This run uses the IHP SG13G2 PDK with a modified .lib file. The gates' delay, capacitance and power values were changed, so the results differ from those of the original IHP SG13G2. The other PDK files (.lef, .gds, wire RC) are unchanged.

File: src/rtl/urom_rd_adapter_if.sv
// Bundle of the load/store-unit request/response signals and the ROM word read port
// seen by urom_rd_adapter.
interface urom_rd_adapter_if #(
    parameter int unsigned DATA_WIDTH = 32,
    parameter int unsigned ADDR_WIDTH = 32
);
    logic                  req;
    logic                  we;
    logic [ADDR_WIDTH-1:0] addr;
    logic [1:0]            hb;
    logic                  is_unsigned;
    logic                  gnt;
    logic [DATA_WIDTH-1:0] rdata;
    logic                  valid;
    logic                  err;
    logic                  urom_ce;
    logic [ADDR_WIDTH-1:0] urom_addr;
    logic [DATA_WIDTH-1:0] urom_rdata;
    logic                  urom_valid;

    // master: the core plus the ROM as seen from outside the adapter
    modport master (
        output req, we, addr, hb, is_unsigned, urom_rdata, urom_valid,
        input  gnt, rdata, valid, err, urom_ce, urom_addr
    );

    modport slave (
        input  req, we, addr, hb, is_unsigned, urom_rdata, urom_valid,
        output gnt, rdata, valid, err, urom_ce, urom_addr
    );
endinterface

File: src/rtl/urom_rd_adapter.sv
// Byte-addressed read port onto the ROM's word read port: one request in flight,
// little-endian lane extraction with sign/zero extension, error response for illegal accesses.
module urom_rd_adapter #(
    parameter int unsigned           DATA_WIDTH = 32,  // only 32 is supported
    parameter int unsigned           ADDR_WIDTH = 32,
    parameter int unsigned           UROM_DEPTH = 1024,
    parameter logic [ADDR_WIDTH-1:0] BASE_ADDR  = 32'h0000_0000
) (
    input logic               i_CLK,
    input logic               i_RST,
    urom_rd_adapter_if.slave  bus
);

    localparam logic [1:0] ST_IDLE = 2'd0;
    localparam logic [1:0] ST_READ = 2'd1;
    localparam logic [1:0] ST_WAIT = 2'd2;
    localparam logic [1:0] ST_RESP = 2'd3;

    localparam logic [ADDR_WIDTH-1:0] DEPTH_W = ADDR_WIDTH'(UROM_DEPTH);

    logic [1:0]            state_q, state_d;
    logic [1:0]            off_q;
    logic [1:0]            hb_q;
    logic                  uns_q;
    logic                  err_q;
    logic [DATA_WIDTH-1:0] rdata_q;
    logic [ADDR_WIDTH-1:0] urom_addr_q;

    logic [ADDR_WIDTH-1:0] offset;
    logic [ADDR_WIDTH-1:0] word_idx;
    logic                  addr_low;
    logic                  idx_oob;
    logic                  misaligned;
    logic                  acc_err;
    logic                  accept;
    logic [7:0]            byte_f;
    logic [15:0]           half_f;
    logic [DATA_WIDTH-1:0] ext_data;

    // Range check on the unrebased address so a wrapped subtraction cannot look in range.
    assign offset   = bus.addr - BASE_ADDR;
    assign word_idx = offset >> 2;
    assign addr_low = bus.addr < BASE_ADDR;
    assign idx_oob  = word_idx >= DEPTH_W;

    always_comb begin
        misaligned = 1'b0;
        case (bus.hb)
            2'b01:   misaligned = bus.addr[0];
            2'b10:   misaligned = |bus.addr[1:0];
            default: misaligned = 1'b0;
        endcase
    end

    assign acc_err = bus.we | (bus.hb == 2'b11) | misaligned | addr_low | idx_oob;
    assign accept  = bus.req && (state_q == ST_IDLE);

    always_comb begin
        byte_f = 8'h00;
        unique case (off_q)
            2'd0: byte_f = bus.urom_rdata[7:0];
            2'd1: byte_f = bus.urom_rdata[15:8];
            2'd2: byte_f = bus.urom_rdata[23:16];
            2'd3: byte_f = bus.urom_rdata[31:24];
        endcase
        half_f = off_q[1] ? bus.urom_rdata[31:16] : bus.urom_rdata[15:0];
        case (hb_q)
            2'b00:   ext_data = {{(DATA_WIDTH-8){byte_f[7] & ~uns_q}}, byte_f};
            2'b01:   ext_data = {{(DATA_WIDTH-16){half_f[15] & ~uns_q}}, half_f};
            default: ext_data = bus.urom_rdata;
        endcase
    end

    always_comb begin
        state_d = state_q;
        case (state_q)
            ST_IDLE: if (accept) state_d = acc_err ? ST_RESP : ST_READ;
            ST_READ: state_d = ST_WAIT;
            ST_WAIT: if (bus.urom_valid) state_d = ST_RESP;
            ST_RESP: state_d = ST_IDLE;
            default: state_d = ST_IDLE;
        endcase
    end

    always_ff @(posedge i_CLK or posedge i_RST) begin
        if (i_RST) begin
            state_q     <= ST_IDLE;
            off_q       <= 2'd0;
            hb_q        <= 2'd0;
            uns_q       <= 1'b0;
            err_q       <= 1'b0;
            rdata_q     <= '0;
            urom_addr_q <= '0;
        end else begin
            state_q <= state_d;
            if (accept) begin
                off_q <= bus.addr[1:0];
                hb_q  <= bus.hb;
                uns_q <= bus.is_unsigned;
                if (acc_err) begin
                    err_q   <= 1'b1;
                    rdata_q <= '0;
                end else begin
                    urom_addr_q <= word_idx;
                end
            end
            // Response registers change only when entering RESP so they hold otherwise.
            if ((state_q == ST_WAIT) && bus.urom_valid) begin
                err_q   <= 1'b0;
                rdata_q <= ext_data;
            end
        end
    end

    assign bus.gnt       = (state_q == ST_IDLE);
    assign bus.valid     = (state_q == ST_RESP);
    assign bus.urom_ce   = (state_q == ST_READ);
    assign bus.urom_addr = urom_addr_q;
    assign bus.rdata     = rdata_q;
    assign bus.err       = err_q;

endmodule
File: src/flat_wrapper.sv
// flat-port wrapper written by rule: the top's interface ports become plain ports
module urom_rd_adapter_flat 
#(
    parameter int unsigned           DATA_WIDTH = 32,                         
    parameter int unsigned           ADDR_WIDTH = 32,
    parameter int unsigned           UROM_DEPTH = 1024,
    parameter logic [ADDR_WIDTH-1:0] BASE_ADDR  = 32'h0000_0000
)
  (i_CLK, i_RST, bus_req, bus_we, bus_addr, bus_hb, bus_is_unsigned, bus_urom_rdata, bus_urom_valid, bus_gnt, bus_rdata, bus_valid, bus_err, bus_urom_ce, bus_urom_addr);
  urom_rd_adapter_if #(.DATA_WIDTH(DATA_WIDTH), .ADDR_WIDTH(ADDR_WIDTH)) bus_i ();
  input logic i_CLK;
  input logic i_RST;
  input wire logic [$bits(bus_i.req)-1:0] bus_req;
  input wire logic [$bits(bus_i.we)-1:0] bus_we;
  input wire logic [$bits(bus_i.addr)-1:0] bus_addr;
  input wire logic [$bits(bus_i.hb)-1:0] bus_hb;
  input wire logic [$bits(bus_i.is_unsigned)-1:0] bus_is_unsigned;
  input wire logic [$bits(bus_i.urom_rdata)-1:0] bus_urom_rdata;
  input wire logic [$bits(bus_i.urom_valid)-1:0] bus_urom_valid;
  output wire logic [$bits(bus_i.gnt)-1:0] bus_gnt;
  output wire logic [$bits(bus_i.rdata)-1:0] bus_rdata;
  output wire logic [$bits(bus_i.valid)-1:0] bus_valid;
  output wire logic [$bits(bus_i.err)-1:0] bus_err;
  output wire logic [$bits(bus_i.urom_ce)-1:0] bus_urom_ce;
  output wire logic [$bits(bus_i.urom_addr)-1:0] bus_urom_addr;
  assign bus_i.req = bus_req;
  assign bus_i.we = bus_we;
  assign bus_i.addr = bus_addr;
  assign bus_i.hb = bus_hb;
  assign bus_i.is_unsigned = bus_is_unsigned;
  assign bus_i.urom_rdata = bus_urom_rdata;
  assign bus_i.urom_valid = bus_urom_valid;
  assign bus_gnt = bus_i.gnt;
  assign bus_rdata = bus_i.rdata;
  assign bus_valid = bus_i.valid;
  assign bus_err = bus_i.err;
  assign bus_urom_ce = bus_i.urom_ce;
  assign bus_urom_addr = bus_i.urom_addr;
  urom_rd_adapter #(.DATA_WIDTH(DATA_WIDTH), .ADDR_WIDTH(ADDR_WIDTH), .UROM_DEPTH(UROM_DEPTH), .BASE_ADDR(BASE_ADDR)) u_core (.i_CLK(i_CLK), .i_RST(i_RST), .bus(bus_i));
endmodule
File: config.mk
export PLATFORM = ihp-sg13g2
export DESIGN_NAME = urom_rd_adapter_flat
export DESIGN_NICKNAME = d
export VERILOG_FILES = /design/src/rtl/urom_rd_adapter_if.sv /design/src/rtl/urom_rd_adapter.sv /design/src/flat_wrapper.sv
export SDC_FILE = /design/constraint.sdc
export NUM_CORES = 1
export LEC_CHECK = 0
export BUFFER_PORTS_ARGS = -buffer_cell sg13g2_buf_2
export CORE_MARGIN = 20
export CORE_UTILIZATION = 44
export DETAILED_ROUTE_END_ITERATION = 12
export LIB_FILES = /design/modified/sg13g2_stdcell_typ_1p20V_25C.lib
export PLACE_DENSITY_LB_ADDON = 0.08
export SYNTH_ARGS = -nofsm -noshare
export SYNTH_HDL_FRONTEND = slang
export SYNTH_SLANG_ARGS = --single-unit
File: constraint.sdc
create_clock -name i_CLK -period 2.32 [get_ports i_CLK]
set_clock_uncertainty 0.05 [all_clocks]
set_input_delay 0.232 -clock i_CLK [delete_from_list [all_inputs] [get_ports i_CLK]]
set_output_delay 0.232 -clock i_CLK [all_outputs]
set_load 0.02 [all_outputs]
File: ihp-sg13g2_excerpts/config.mk
# From ihp-sg13g2/config.mk (excerpt)
# A value set with ?= is a default, which the design's own settings replace.
export DONT_USE_CELLS += \
sg13g2_lgcp_1 \
sg13g2_sighold \
sg13g2_slgcp_1 \
sg13g2_dfrbp_2
export CORE_MARGIN ?= 17.5
export PLACE_DENSITY ?= 0.65
export MIN_ROUTING_LAYER    ?= Metal2
export MAX_ROUTING_LAYER    ?= Metal5
File: ihp-sg13g2_excerpts/tech.lef
# From ihp-sg13g2/lef/sg13g2_tech.lef (excerpt)
LAYER Metal2
  TYPE ROUTING ;
  DIRECTION VERTICAL ;
  PITCH 0.48 ;
  WIDTH 0.20 ;
END Metal2
LAYER Metal3
  TYPE ROUTING ;
  DIRECTION HORIZONTAL ;
  PITCH 0.42 ;
  WIDTH 0.20 ;
END Metal3
LAYER Metal4
  TYPE ROUTING ;
  DIRECTION VERTICAL ;
  PITCH 0.48 ;
  WIDTH 0.20 ;
END Metal4
LAYER Metal5
  TYPE ROUTING ;
  DIRECTION HORIZONTAL ;
  PITCH 0.42 ;
  WIDTH 0.20 ;
END Metal5
# From ihp-sg13g2/lef/sg13g2_stdcell.lef (excerpt)
SITE CoreSite
  CLASS CORE ;
  SIZE 0.48 BY 3.78 ;
END CoreSite
File: ihp-sg13g2_excerpts/setRC.tcl
# From ihp-sg13g2/setRC.tcl (excerpt)
# kohm/um and pF/um, for estimates until the routed wires are extracted.
set_layer_rc -layer Metal2 -resistance 2.53519E-03 -capacitance 1.69121E-04
set_layer_rc -layer Metal3 -resistance 1.54329E-03 -capacitance 1.82832E-04
set_layer_rc -layer Metal4 -resistance 6.31424E-04 -capacitance 1.66454E-04
set_layer_rc -layer Metal5 -resistance 6.84051E-04 -capacitance 8.57431E-05
set_wire_rc -signal -resistance 2.07259E-03 -capacitance 1.73072E-04
set_wire_rc -clock -resistance 2.48603E-03 -capacitance 1.44812E-04
File: ihp-sg13g2_excerpts/modified/cells.lib
/* modified .lib: these are not the original PDK's values */
/* Excerpt of the modified library that the flow read. Cells: for some kinds of gate, the type with
   the most instances after synthesis (run 1). It also covers part of the worst setup path after
   synthesis (run 1). Some of that path's arcs have their delay table, with only the index points
   near the path's slews and loads. Where several tables fit an arc's edges, the slowest sets its
   delay; tables that set no delay on this path are left out. Further tables are examples, with
   their first few index points only. Everything else is left out. */
/* /design/modified/sg13g2_stdcell_typ_1p20V_25C.lib (modified) */
library (sg13g2_stdcell_typ_1p20V_25C) {
  delay_model : table_lookup;
  capacitive_load_unit (1,pf);
  leakage_power_unit : "1pW";
  time_unit : "1ns";
  voltage_unit : "1V";
  nom_voltage : 1.2;
  power_lut_template (POWER_7x7ds1) {
    variable_1 : input_transition_time;
    variable_2 : total_output_net_capacitance;
  }
  lu_table_template (TIMING_DELAY_7x7ds1) {
    variable_1 : input_net_transition;
    variable_2 : total_output_net_capacitance;
  }
  power_lut_template (passive_POWER_7x1ds1) {
    variable_1 : input_transition_time;
  }
  cell (sg13g2_a22oi_1) {
    area : 10.8486;
    cell_leakage_power : 169.415;
    pin (Y) {
      direction : "output";
      function : "!((A1*A2)+(B1*B2))";
      timing () {
        related_pin : "A1";
        timing_sense : negative_unate;
        timing_type : combinational;
        cell_rise (TIMING_DELAY_7x7ds1) {
          index_1 ("0.0186, 0.0966");
          index_2 ("0.001, 0.0234");
          values ( \
            "0.0740832, 0.254204", \
            "0.112378, 0.299833" \
          );
        }
      }
    }
    pin (A1) {
      direction : "input";
      capacitance : 0.0036933;
    }
    pin (A2) {
      direction : "input";
      capacitance : 0.00368387;
    }
    pin (B1) {
      direction : "input";
      capacitance : 0.00361507;
    }
    pin (B2) {
      direction : "input";
      capacitance : 0.00358831;
    }
  }
  cell (sg13g2_and2_1) {
    area : 9.072;
    cell_leakage_power : 129.353;
    pin (X) {
      direction : "output";
      function : "(A*B)";
      timing () {
        related_pin : "A";
        timing_sense : positive_unate;
        timing_type : combinational;
        cell_rise (TIMING_DELAY_7x7ds1) {
          index_1 ("0.0186, 0.0966, 0.174");
          index_2 ("0.001, 0.0234, 0.039");
          values ( \
            "0.0636456, 0.129679, 0.171634", \
            "0.0945477, 0.161515, 0.203397", \
            "0.114827, 0.182587, 0.224686" \
          );
        }
      }
    }
    pin (A) {
      direction : "input";
      capacitance : 0.00378841;
    }
    pin (B) {
      direction : "input";
      capacitance : 0.00377882;
    }
  }
  cell (sg13g2_buf_1) {
    area : 7.2576;
    cell_leakage_power : 99.2853;
    pin (X) {
      direction : "output";
      function : "A";
    }
    pin (A) {
      direction : "input";
      capacitance : 0.00325928;
    }
  }
  cell (sg13g2_buf_8) {
    area : 23.5872;
    pin (X) {
      direction : "output";
      function : "A";
      timing () {
        related_pin : "A";
        timing_sense : positive_unate;
        timing_type : combinational;
        cell_rise (TIMING_DELAY_7x7ds1) {
          index_1 ("0.174, 0.3294");
          index_2 ("0.001, 0.1872");
          values ( \
            "0.152576, 0.25059", \
            "0.198459, 0.30223" \
          );
        }
      }
    }
    pin (A) {
      direction : "input";
      capacitance : 0.0123347;
    }
  }
  cell (sg13g2_dfrbpq_1) {
    area : 48.9888;
    cell_leakage_power : 638.145;
    pin (Q) {
      direction : "output";
      function : "IQ";
      timing () {
        related_pin : "CLK";
        timing_sense : non_unate;
        timing_type : rising_edge;
        cell_rise (TIMING_DELAY_7x7ds1) {
          index_1 ("0.0186, 0.0966");
          index_2 ("0.001, 0.0234, 0.039");
          values ( \
            "0.128176, 0.181676, 0.217195", \
            "0.158984, 0.212956, 0.24857" \
          );
        }
      }
    }
    pin (CLK) {
      direction : "input";
      capacitance : 0.00351749;
      internal_power () {
        rise_power (passive_POWER_7x1ds1) {
          index_1 ("0.0186, 0.0966, 0.174");
          values ( \
            "0.00872697, 0.0084218, 0.00844265" \
          );
        }
      }
    }
    pin (D) {
      direction : "input";
      capacitance : 0.00180292;
    }
    pin (RESET_B) {
      direction : "input";
      capacitance : 0.00646006;
    }
    ff (IQ,IQN) {
      clear : "RESET_B'";
      clocked_on : "CLK";
      next_state : "D";
    }
  }
  cell (sg13g2_inv_1) {
    area : 5.4432;
    cell_leakage_power : 102.065;
    pin (Y) {
      direction : "output";
      function : "!(A)";
      timing () {
        related_pin : "A";
        timing_sense : negative_unate;
        timing_type : combinational;
        cell_rise (TIMING_DELAY_7x7ds1) {
          index_1 ("0.0186, 0.0966");
          index_2 ("0.001, 0.0234");
          values ( \
            "0.0187139, 0.0772562", \
            "0.0362484, 0.115915" \
          );
        }
      }
    }
    pin (A) {
      direction : "input";
      capacitance : 0.00392841;
    }
  }
  cell (sg13g2_mux2_1) {
    area : 18.144;
    cell_leakage_power : 300.534;
    pin (X) {
      direction : "output";
      function : "(!S*A0)+(S*A1)";
      timing () {
        related_pin : "S";
        timing_sense : negative_unate;
        timing_type : combinational;
        when : "(A0 * !A1)";
        cell_fall (TIMING_DELAY_7x7ds1) {
          index_1 ("0.0186, 0.0966");
          index_2 ("0.001, 0.0234, 0.039");
          values ( \
            "0.174645, 0.257902, 0.303422", \
            "0.21671, 0.299876, 0.34555" \
          );
        }
      }
      internal_power () {
        related_pin : "S";
        rise_power (POWER_7x7ds1) {
          index_1 ("0.0186, 0.0966");
          index_2 ("0.001, 0.0234, 0.039");
          values ( \
            "0.00825986, 0.00860621, 0.00863123", \
            "0.00817674, 0.00850552, 0.00855867" \
          );
        }
      }
    }
    pin (A0) {
      direction : "input";
      capacitance : 0.00383716;
    }
    pin (A1) {
      direction : "input";
      capacitance : 0.00398076;
    }
    pin (S) {
      direction : "input";
      capacitance : 0.00696943;
    }
  }
  cell (sg13g2_nand2_1) {
    area : 7.2576;
    cell_leakage_power : 136.493;
    pin (Y) {
      direction : "output";
      function : "!(A*B)";
    }
    pin (A) {
      direction : "input";
      capacitance : 0.00395372;
    }
    pin (B) {
      direction : "input";
      capacitance : 0.00408002;
    }
  }
  cell (sg13g2_nand4_1) {
    area : 10.8864;
    pin (Y) {
      direction : "output";
      function : "!(A*B*C*D)";
      timing () {
        related_pin : "C";
        timing_sense : negative_unate;
        timing_type : combinational;
        cell_fall (TIMING_DELAY_7x7ds1) {
          index_1 ("0.0966, 0.174, 0.3294");
          index_2 ("0.001, 0.0234, 0.039");
          values ( \
            "0.13105, 0.358878, 0.512533", \
            "0.153454, 0.391462, 0.545985", \
            "0.186546, 0.449989, 0.609445" \
          );
        }
      }
    }
    pin (A) {
      direction : "input";
      capacitance : 0.00393331;
    }
    pin (B) {
      direction : "input";
      capacitance : 0.00412417;
    }
    pin (C) {
      direction : "input";
      capacitance : 0.00414983;
    }
    pin (D) {
      direction : "input";
      capacitance : 0.0041091;
    }
  }
  cell (sg13g2_nor2b_1) {
    area : 9.072;
    cell_leakage_power : 121.14;
    pin (Y) {
      direction : "output";
      function : "!(A+!B_N)";
    }
    pin (A) {
      direction : "input";
      capacitance : 0.00359588;
    }
    pin (B_N) {
      direction : "input";
      capacitance : 0.00278709;
    }
  }
  cell (sg13g2_nor4_2) {
    area : 21.7728;
    pin (Y) {
      direction : "output";
      function : "!(A+B+C+D)";
      timing () {
        related_pin : "A";
        timing_sense : negative_unate;
        timing_type : combinational;
        cell_rise (TIMING_DELAY_7x7ds1) {
          index_1 ("0.0186, 0.0966");
          index_2 ("0.001, 0.0468");
          values ( \
            "0.142341, 0.494226", \
            "0.174925, 0.527514" \
          );
        }
      }
    }
    pin (A) {
      direction : "input";
      capacitance : 0.00708342;
    }
    pin (B) {
      direction : "input";
      capacitance : 0.00703211;
    }
    pin (C) {
      direction : "input";
      capacitance : 0.00697663;
    }
    pin (D) {
      direction : "input";
      capacitance : 0.00680678;
    }
  }
  cell (sg13g2_o21ai_1) {
    area : 9.072;
    cell_leakage_power : 105.111;
    pin (Y) {
      direction : "output";
      function : "!((A1+A2)*B1)";
      timing () {
        related_pin : "A1";
        timing_sense : negative_unate;
        timing_type : combinational;
        cell_rise (TIMING_DELAY_7x7ds1) {
          index_1 ("0.0186, 0.0966");
          index_2 ("0.001, 0.0234");
          values ( \
            "0.0875624, 0.292951", \
            "0.124906, 0.335402" \
          );
        }
      }
      internal_power () {
        related_pin : "B1";
        rise_power (POWER_7x7ds1) {
          index_1 ("0.0186, 0.0966");
          index_2 ("0.001, 0.0234");
          values ( \
            "0.00239933, 0.00312693", \
            "0.00218205, 0.00279254" \
          );
        }
      }
    }
    pin (A1) {
      direction : "input";
      capacitance : 0.00495618;
    }
    pin (A2) {
      direction : "input";
      capacitance : 0.00491068;
    }
    pin (B1) {
      direction : "input";
      capacitance : 0.00471816;
    }
  }
  cell (sg13g2_or2_1) {
    area : 9.072;
    cell_leakage_power : 164.3;
    pin (X) {
      direction : "output";
      function : "(A+B)";
      timing () {
        related_pin : "A";
        timing_sense : positive_unate;
        timing_type : combinational;
        cell_rise (TIMING_DELAY_7x7ds1) {
          index_1 ("0.0186, 0.0966");
          index_2 ("0.001, 0.0234");
          values ( \
            "0.0687674, 0.149256", \
            "0.114107, 0.195234" \
          );
        }
      }
    }
    pin (A) {
      direction : "input";
      capacitance : 0.00286375;
    }
    pin (B) {
      direction : "input";
      capacitance : 0.00266466;
    }
  }
  cell (sg13g2_tielo) {
    area : 7.2576;
    cell_leakage_power : 75.7809;
    pin (L_LO) {
      direction : "output";
      function : "0";
    }
  }
}
(results with the modified .lib)
; Use of the excerpt's cells after synthesis (run 1)
[synth_cell_usage]
columns = lib_cell, n, total_area_um2
row1 = o21ai_1, 74, 671.3
row2 = dfrbpq_1, 70, 3429.2
row3 = nand2_1, 42, 304.8
row4 = mux2_1, 30, 544.3
row5 = nor2b_1, 22, 199.6
row6 = and2_1, 20, 181.4
row7 = buf_1, 14, 101.6
row8 = inv_1, 13, 70.8
row9 = a22oi_1, 9, 97.6
row10 = nor4_2, 4, 87.1
row11 = buf_8, 2, 47.2
row12 = nand4_1, 2, 21.8
row13 = or2_1, 1, 9.1
row14 = tielo, 1, 7.3
row15 = other types (15), 44, 455.4
row16 = all cells, 348, 6228.5

; Slew, load and delay along the worst setup path after synthesis (run 1)
; OpenSTA, ideal clock, no wires.
[synth_path_start]
kind = input port to flip-flop
port_arrival_ns = 0.2320
[synth_arcs]
columns = lib_cell, arc, edges, input_slew_ns, load_cap_pF, cell_delay_ns
row1 = nor4_2, A -> Y, fall -> rise, 0.0000, 0.0043, 0.1599
row2 = nand4_1, C -> Y, rise -> fall, 0.1257, 0.0136, 0.2696
row3 = nor4_2, C -> Y, fall -> rise, 0.2385, 0.0202, 0.3393
row4 = buf_8, A -> X, rise -> rise, 0.3172, 0.0703, 0.2333
row5 = mux2_1, S -> X, rise -> fall, 0.0759, 0.0018, 0.2086
[synth_path_end]
t_arrival_ns = 1.4427
required_ns = 2.1672
slack_ns = 0.7244

(results with the modified .lib)
==> flow_summary.toml, run 1 <==
[run_status]
outcome = "finished, violations left"
violations = "max-fanout violations"

[synthesis]
yosys-top-cells-area = "dfrbpq_1, o21ai_1, mux2_1"
yosysMostFrequentCell = "o21ai_1"
synth_warnings = 1
synth_top_flop_cell = "dfrbpq_1"
ys_ff_latch = 70
yosys.cell_types.count = 29
yosysTopAreaCell = "dfrbpq_1"
muxShareOfSynthArea_pct = 8.74
avgSynthCellArea_um2 = 17.9
netlist_instances = 348
synth_common_cells = "o21ai_1, dfrbpq_1, nand2_1, mux2_1, nor2b_1"
synth_compound_area_share_pct = 14.5
synth_comb_area_leader = "simple AND/OR/NAND/NOR gates"
ys_seq_area_share_pct = 55.1
synth-xor-area-share_pct = 0
synth_area_um2 = 6230
yosys.area_share.simple_pct = 16.5
synth_top_area_share_pct = 55.1

[drt]
drt_first_pass_iters = 4
routed_wl_um = 15400
via_per_inst = 5.67
via_count = 3164
drt-wirelength-per-cell_um = 27.5
dr.first_iter.drc_count = 110
ant_nets = 0
drc = 0

[finish]
drive_above_1_share_pct = 32.6
final_area_um2 = 8450
area_growth_pct = 35.6
fillers = 693
n_antenna_cell = 0
layout.nets = 622

[cts]
root_buffer = "buf_4"
cts-htree-levels = 4
cts_tree = "done"
cts.clk_slew.worst_paths_ns = 0.05
cts_max_path_buffers = 2
cts_resized = 0
cts_setup_buffers = 0
insertion_delay_ns = 0.53
hold_buffers = 21
clock-sinks = 70
cts_buffers = 17

[timing]
setup_viol = 0
finalSetupTns_ns = 0
fin_crit_sh_pct = 76.0
period_needed_ns = 1.76
maxSlewViolCount = 0
hold_violations = 0
rsz0062_at_grt = "false"
tightest_slew_ns = 0.532
fanout_violations = 1
maxSlewHeadroom_pct = 78.8
max_freq_mhz = 567

[global_routing]
antenna_found_initial = 0
grt-ovfl-total = 0
grt_pass1_vias = 3422
grt_pass1_wl_um = 23600
grt_max_degree = 17
grt_usage_pct = 8.32

[place]
place.port_buffers = 137
dpl_cell_area_um2 = 7600
gp_congestion = 0.594
place_hpwl_um = 12300

[power]
irDropWorstVdd_mv = 8.76
power.total_mw = 4.03
p_per_area_nw_per_um2 = 477
leakage_nw = 457

[die]
core_region_area_um2 = 13400
ios = 140
start_util_pct = 46.3
taps = 0
die-area_um2 = 25300
rows = 30
die_h_um = 159
fp.dieW_um = 159

[setup_path]
cp.required_ns = 2.70
crit_type = "in2reg"
critPathArrivalTime_ns = 2.14
worstSetupStartpointType = "input port"
rrSetupSlack_ns = 0.67
crit_path_end_kind = "register"
worstPathMaxFanout = 8

[min_path]
min_path_type = "in2reg"

[run]
drv_cap = 0
-- placed cells by master, fill, tap and decap left out --
| cell type | count |
|---|---|
| nor3_2 | 1 |
| dfrbpq_1 | 70 |
| nor4_1 | 1 |
| nand2_2 | 1 |
| nand2b_1 | 8 |
| nor2_1 | 3 |
| nor2b_1 | 22 |
| buf_8 | 17 |
| o21ai_1 | 74 |
| dlygate4sd3_1 | 22 |
| a22oi_1 | 9 |
| a21oi_1 | 9 |
| a21o_1 | 2 |
| inv_1 | 13 |
| a21oi_2 | 2 |
| nand2_1 | 42 |
| buf_4 | 1 |
| nor2_2 | 2 |
| mux2_1 | 30 |
| nand4_1 | 2 |
| and3_1 | 1 |
| nor3_1 | 3 |
| nor4_2 | 4 |
| nor2b_2 | 1 |
| nand3_1 | 2 |
| buf_1 | 40 |
| or2_1 | 1 |
| and2_1 | 20 |
| tielo | 2 |
| buf_2 | 153 |
-- routing by layer --
layer	vias to the layer above	GRT usage, %	wire (um)
Metal5	-	0	0
Metal4	0	0	249
Metal3	40	13.5	7090
Metal2	1467	20.5	8020
Metal1	1657	-	-
-- logic make-up after synthesis --
logic type      after synthesis
simple gates                114
mux                          30
buf+inv                      37
other cells                   1
flops                        70
compound gates               96
-- state kept, by name, indices dropped and copies added (netlist names) --
| signal | count |
|---|---|
| u_core.bus.err | 1 |
| u_core.uns_q | 1 |
| u_core.state_q | 2 |
| u_core.hb_q | 2 |
| u_core.bus.urom_addr | 30 |
| u_core.off_q | 2 |
| u_core.bus.rdata | 32 |
-- power breakdown --
part | internal, mW | switching [mW] | total, mW
logic | 0.501 | 0.887 | 1.39
registers | 1.59 | 0.138 | 1.73
clock network | 0.489 | 0.422 | 0.911
-- critical path, cell delays in order --
cell	delay [ns]
dlygate4sd3_1	0.47
buf_2	0.13
nor3_1	0.15
nor2_1	0.16
nor4_2	0.22
buf_2	0.24
buf_2	0.27
mux2_1	0.27
-- stage by stage --
stage | util, % | setup WS (ns) | std cells | hold slack, ns
after floorplan | - | 0.511 | 349 | 0.249
final | 62.8 | 0.557 | 558 | 0.0211
after detailed placement | 56.6 | 0.326 | 509 | 0.205
after global routing | 62.8 | 0.459 | 558 | 0.0206
after CTS | 62.7 | 0.575 | 557 | 0.00571
after global placement | 56.6 | 0.366 | 509 | 0.203
-- area by class of cell --
cell class              count  area, um2  share of cell area [%]
flip-flops and latches     70       3430                    40.6
multi-input cells         240       2480                    29.3
repair buffers            206       1970                    23.3
clock buffers              27        483                    5.71
inverters                  13       70.8                   0.838
tie cells                   2       14.5                   0.172
-- worst paths after layout --
| check | from | to | cells past startpoint |
|---|---|---|---|
| max reg2reg | u_core.off_q[0] | u_core.bus.rdata[4] | 7 |
| min in group asynchronous | i_RST | u_core.bus.urom_addr[20] | 3 |
| min | bus_urom_rdata[0] | u_core.bus.rdata[0] | 5 |
| max | bus_addr[0] | u_core.bus.urom_addr[1] | 8 |
| min reg2reg | u_core.bus.urom_addr[22] | u_core.bus.urom_addr[22] | 1 |
| max in group asynchronous | i_RST | u_core.bus.rdata[19] | 5 |
Power figures use the tool's default switching activity.
==> run 2: changes to the inputs <==
- clock period: 2.32 -> 1.8 ns (I/O delays scaled with it)
(results with the modified .lib)
==> flow_summary.toml, run 2 (synthesis results as in run 1) <==
[run_status]
outcome = "finished, violations left"
violations = "max-fanout violations"

[drt]
via_per_inst = 5.61
drt-wirelength-per-cell_um = 27.5
highest_layer = "Metal4"
dr_wl_metal4_um = 317
route.metal3.wl_um = 7090
via_count = 3238
ant_nets = 0
wl_metal2_um = 8490
routed_wl_um = 15900
dr.first_iter.drc_count = 125
drc = 0
drt_first_pass_iters = 4

[place]
place.port_buffers = 137
place_hpwl_um = 12400
dpl_cell_area_um2 = 7740
dp.cells = 516
gp_congestion = 0.594
dpl_worst_slack_ns = 0.00605

[finish]
drive_above_1_share_pct = 33.6
mostFrequentLayoutCells = "buf_2, o21ai_1, dfrbpq_1"
final_common_cell = "buf_2"
final_area_um2 = 8780
layout.nets = 641
largest_register_ffs = 32
fin_cells = 577
fillers = 674
area_growth_pct = 40.9
n_antenna_cell = 0

[setup_path]
critical-path-top-delay-family = "compound AO/OA/AOI/OAI gates"
path_cells = "nor2b_1 > o21ai_1 > a21oi_2 > buf_1 > o21ai_1 > o21ai_1"
cp.required_ns = 2.16
worstSetupStartpointType = "register"
critPathArrivalTime_ns = 2.00
r2r_start = "u_core.off_q[1]"
crit_path_end_kind = "register"
cpMostUsedCell = "o21ai_1"
critical_path.startpoint = "u_core.off_q[1]"
path_buf_inv = 1
slowest_stage = "o21ai_1"
critical-path-max-stage-delay_ns = 0.29
crit_type = "reg2reg"
worstPathMaxFanout = 7

[timing]
maxSlewHeadroom_pct = 74.5
max_freq_mhz = 609
maxSlewViolCount = 0
fin_crit_sh_pct = 91.3
fanout_violations = 1
setup_viol = 0
setup_slack_ns = 0.157
period_needed_ns = 1.64
hold_violations = 0
tightest_slew_ns = 0.639
hold-worst-slack_ns = 0.0137

[cts]
cts_buffers = 17
cts_max_path_buffers = 2
root_buffer = "buf_4"
clock-sinks = 70
cts.clk_slew.worst_paths_ns = 0.05
cts-htree-levels = 4
insertion_delay_ns = 0.52
cts_tree = "done"

[global_routing]
grt_max_degree = 17
antenna_found_initial = 0
grt-ovfl-total = 0
grt_pass1_vias = 3487
grt_pass1_wl_um = 24200
grt_usage_pct = 8.55

[die]
fp.dieW_um = 159
rows = 30
start_util_pct = 46.3
core_region_area_um2 = 13400
taps = 0
die-area_um2 = 25300
die_h_um = 159
ios = 140

[min_path]
min_path_type = "in2reg"
hp-start = "bus_urom_rdata[28]"

[power]
leakage_nw = 439
power.total_mw = 5.27
p_per_area_nw_per_um2 = 600
irDropWorstVdd_mv = 9.05

[run]
drv_cap = 0
-- run 2: repair_timing --
item / in CTS / in global routing
setup buffers: 0 / 1
setup endpoints to repair: 0 / 2
gates resized for setup: 0 / 1
hold buffers: 33 / 0
hold endpoints to repair: 34 / 0
-- run 2: tightest hold or removal path: stages --
cell	delay [ns]
buf_2	0.10
and2_1	0.10
o21ai_1	0.09
o21ai_1	0.07
-- run 2: layer usage --
metal   track usage [%]  vias to the layer above
Metal5                0                        -
Metal3             13.7                       66
Metal4            0.107                        0
Metal2             21.3                     1478
Metal1                -                     1694
-- run 2: layout make-up --
type	count	area (um2)	share of cell area, %
Timing Repair Buffer	225	2300	26.2
Multi-Input combinational cell	240	2480	28.3
Clock buffer	27	483	5.50
Sequential cell	70	3430	39.1
Inverter	13	70.8	0.806
Tie cell	2	14.5	0.165
-- run 2: power by group --
part / switching (mW) / internal [mW]
Combinational: 1.17 / 0.686
Clock: 0.540 / 0.629
Sequential: 0.187 / 2.05
Total: 1.90 / 3.37
-- run 2: stage by stage --
stage          utilization (%)  setup TNS, ns
2_1_floorplan                -              0
3_3_place_gp              57.6              0
3_5_place_dp              57.6              0
4_1_cts                   65.2              0
5_1_grt                   65.3     -0.0000453
6_report                  65.3              0
-- run 2: worst paths after layout --
check | end | slack [ns] | cells past startpoint
setup / recovery | u_core.bus.rdata[26] | 0.16 | 6
min in group asynchronous | u_core.bus.urom_addr[19] | 0.45 | 3
setup reg to reg | u_core.bus.rdata[26] | 0.16 | 6
max in group asynchronous | u_core.bus.urom_addr[3] | 0.59 | 5
hold / removal | u_core.bus.rdata[28] | 0.01 | 4
hold reg to reg | u_core.bus.urom_addr[10] | 0.21 | 1
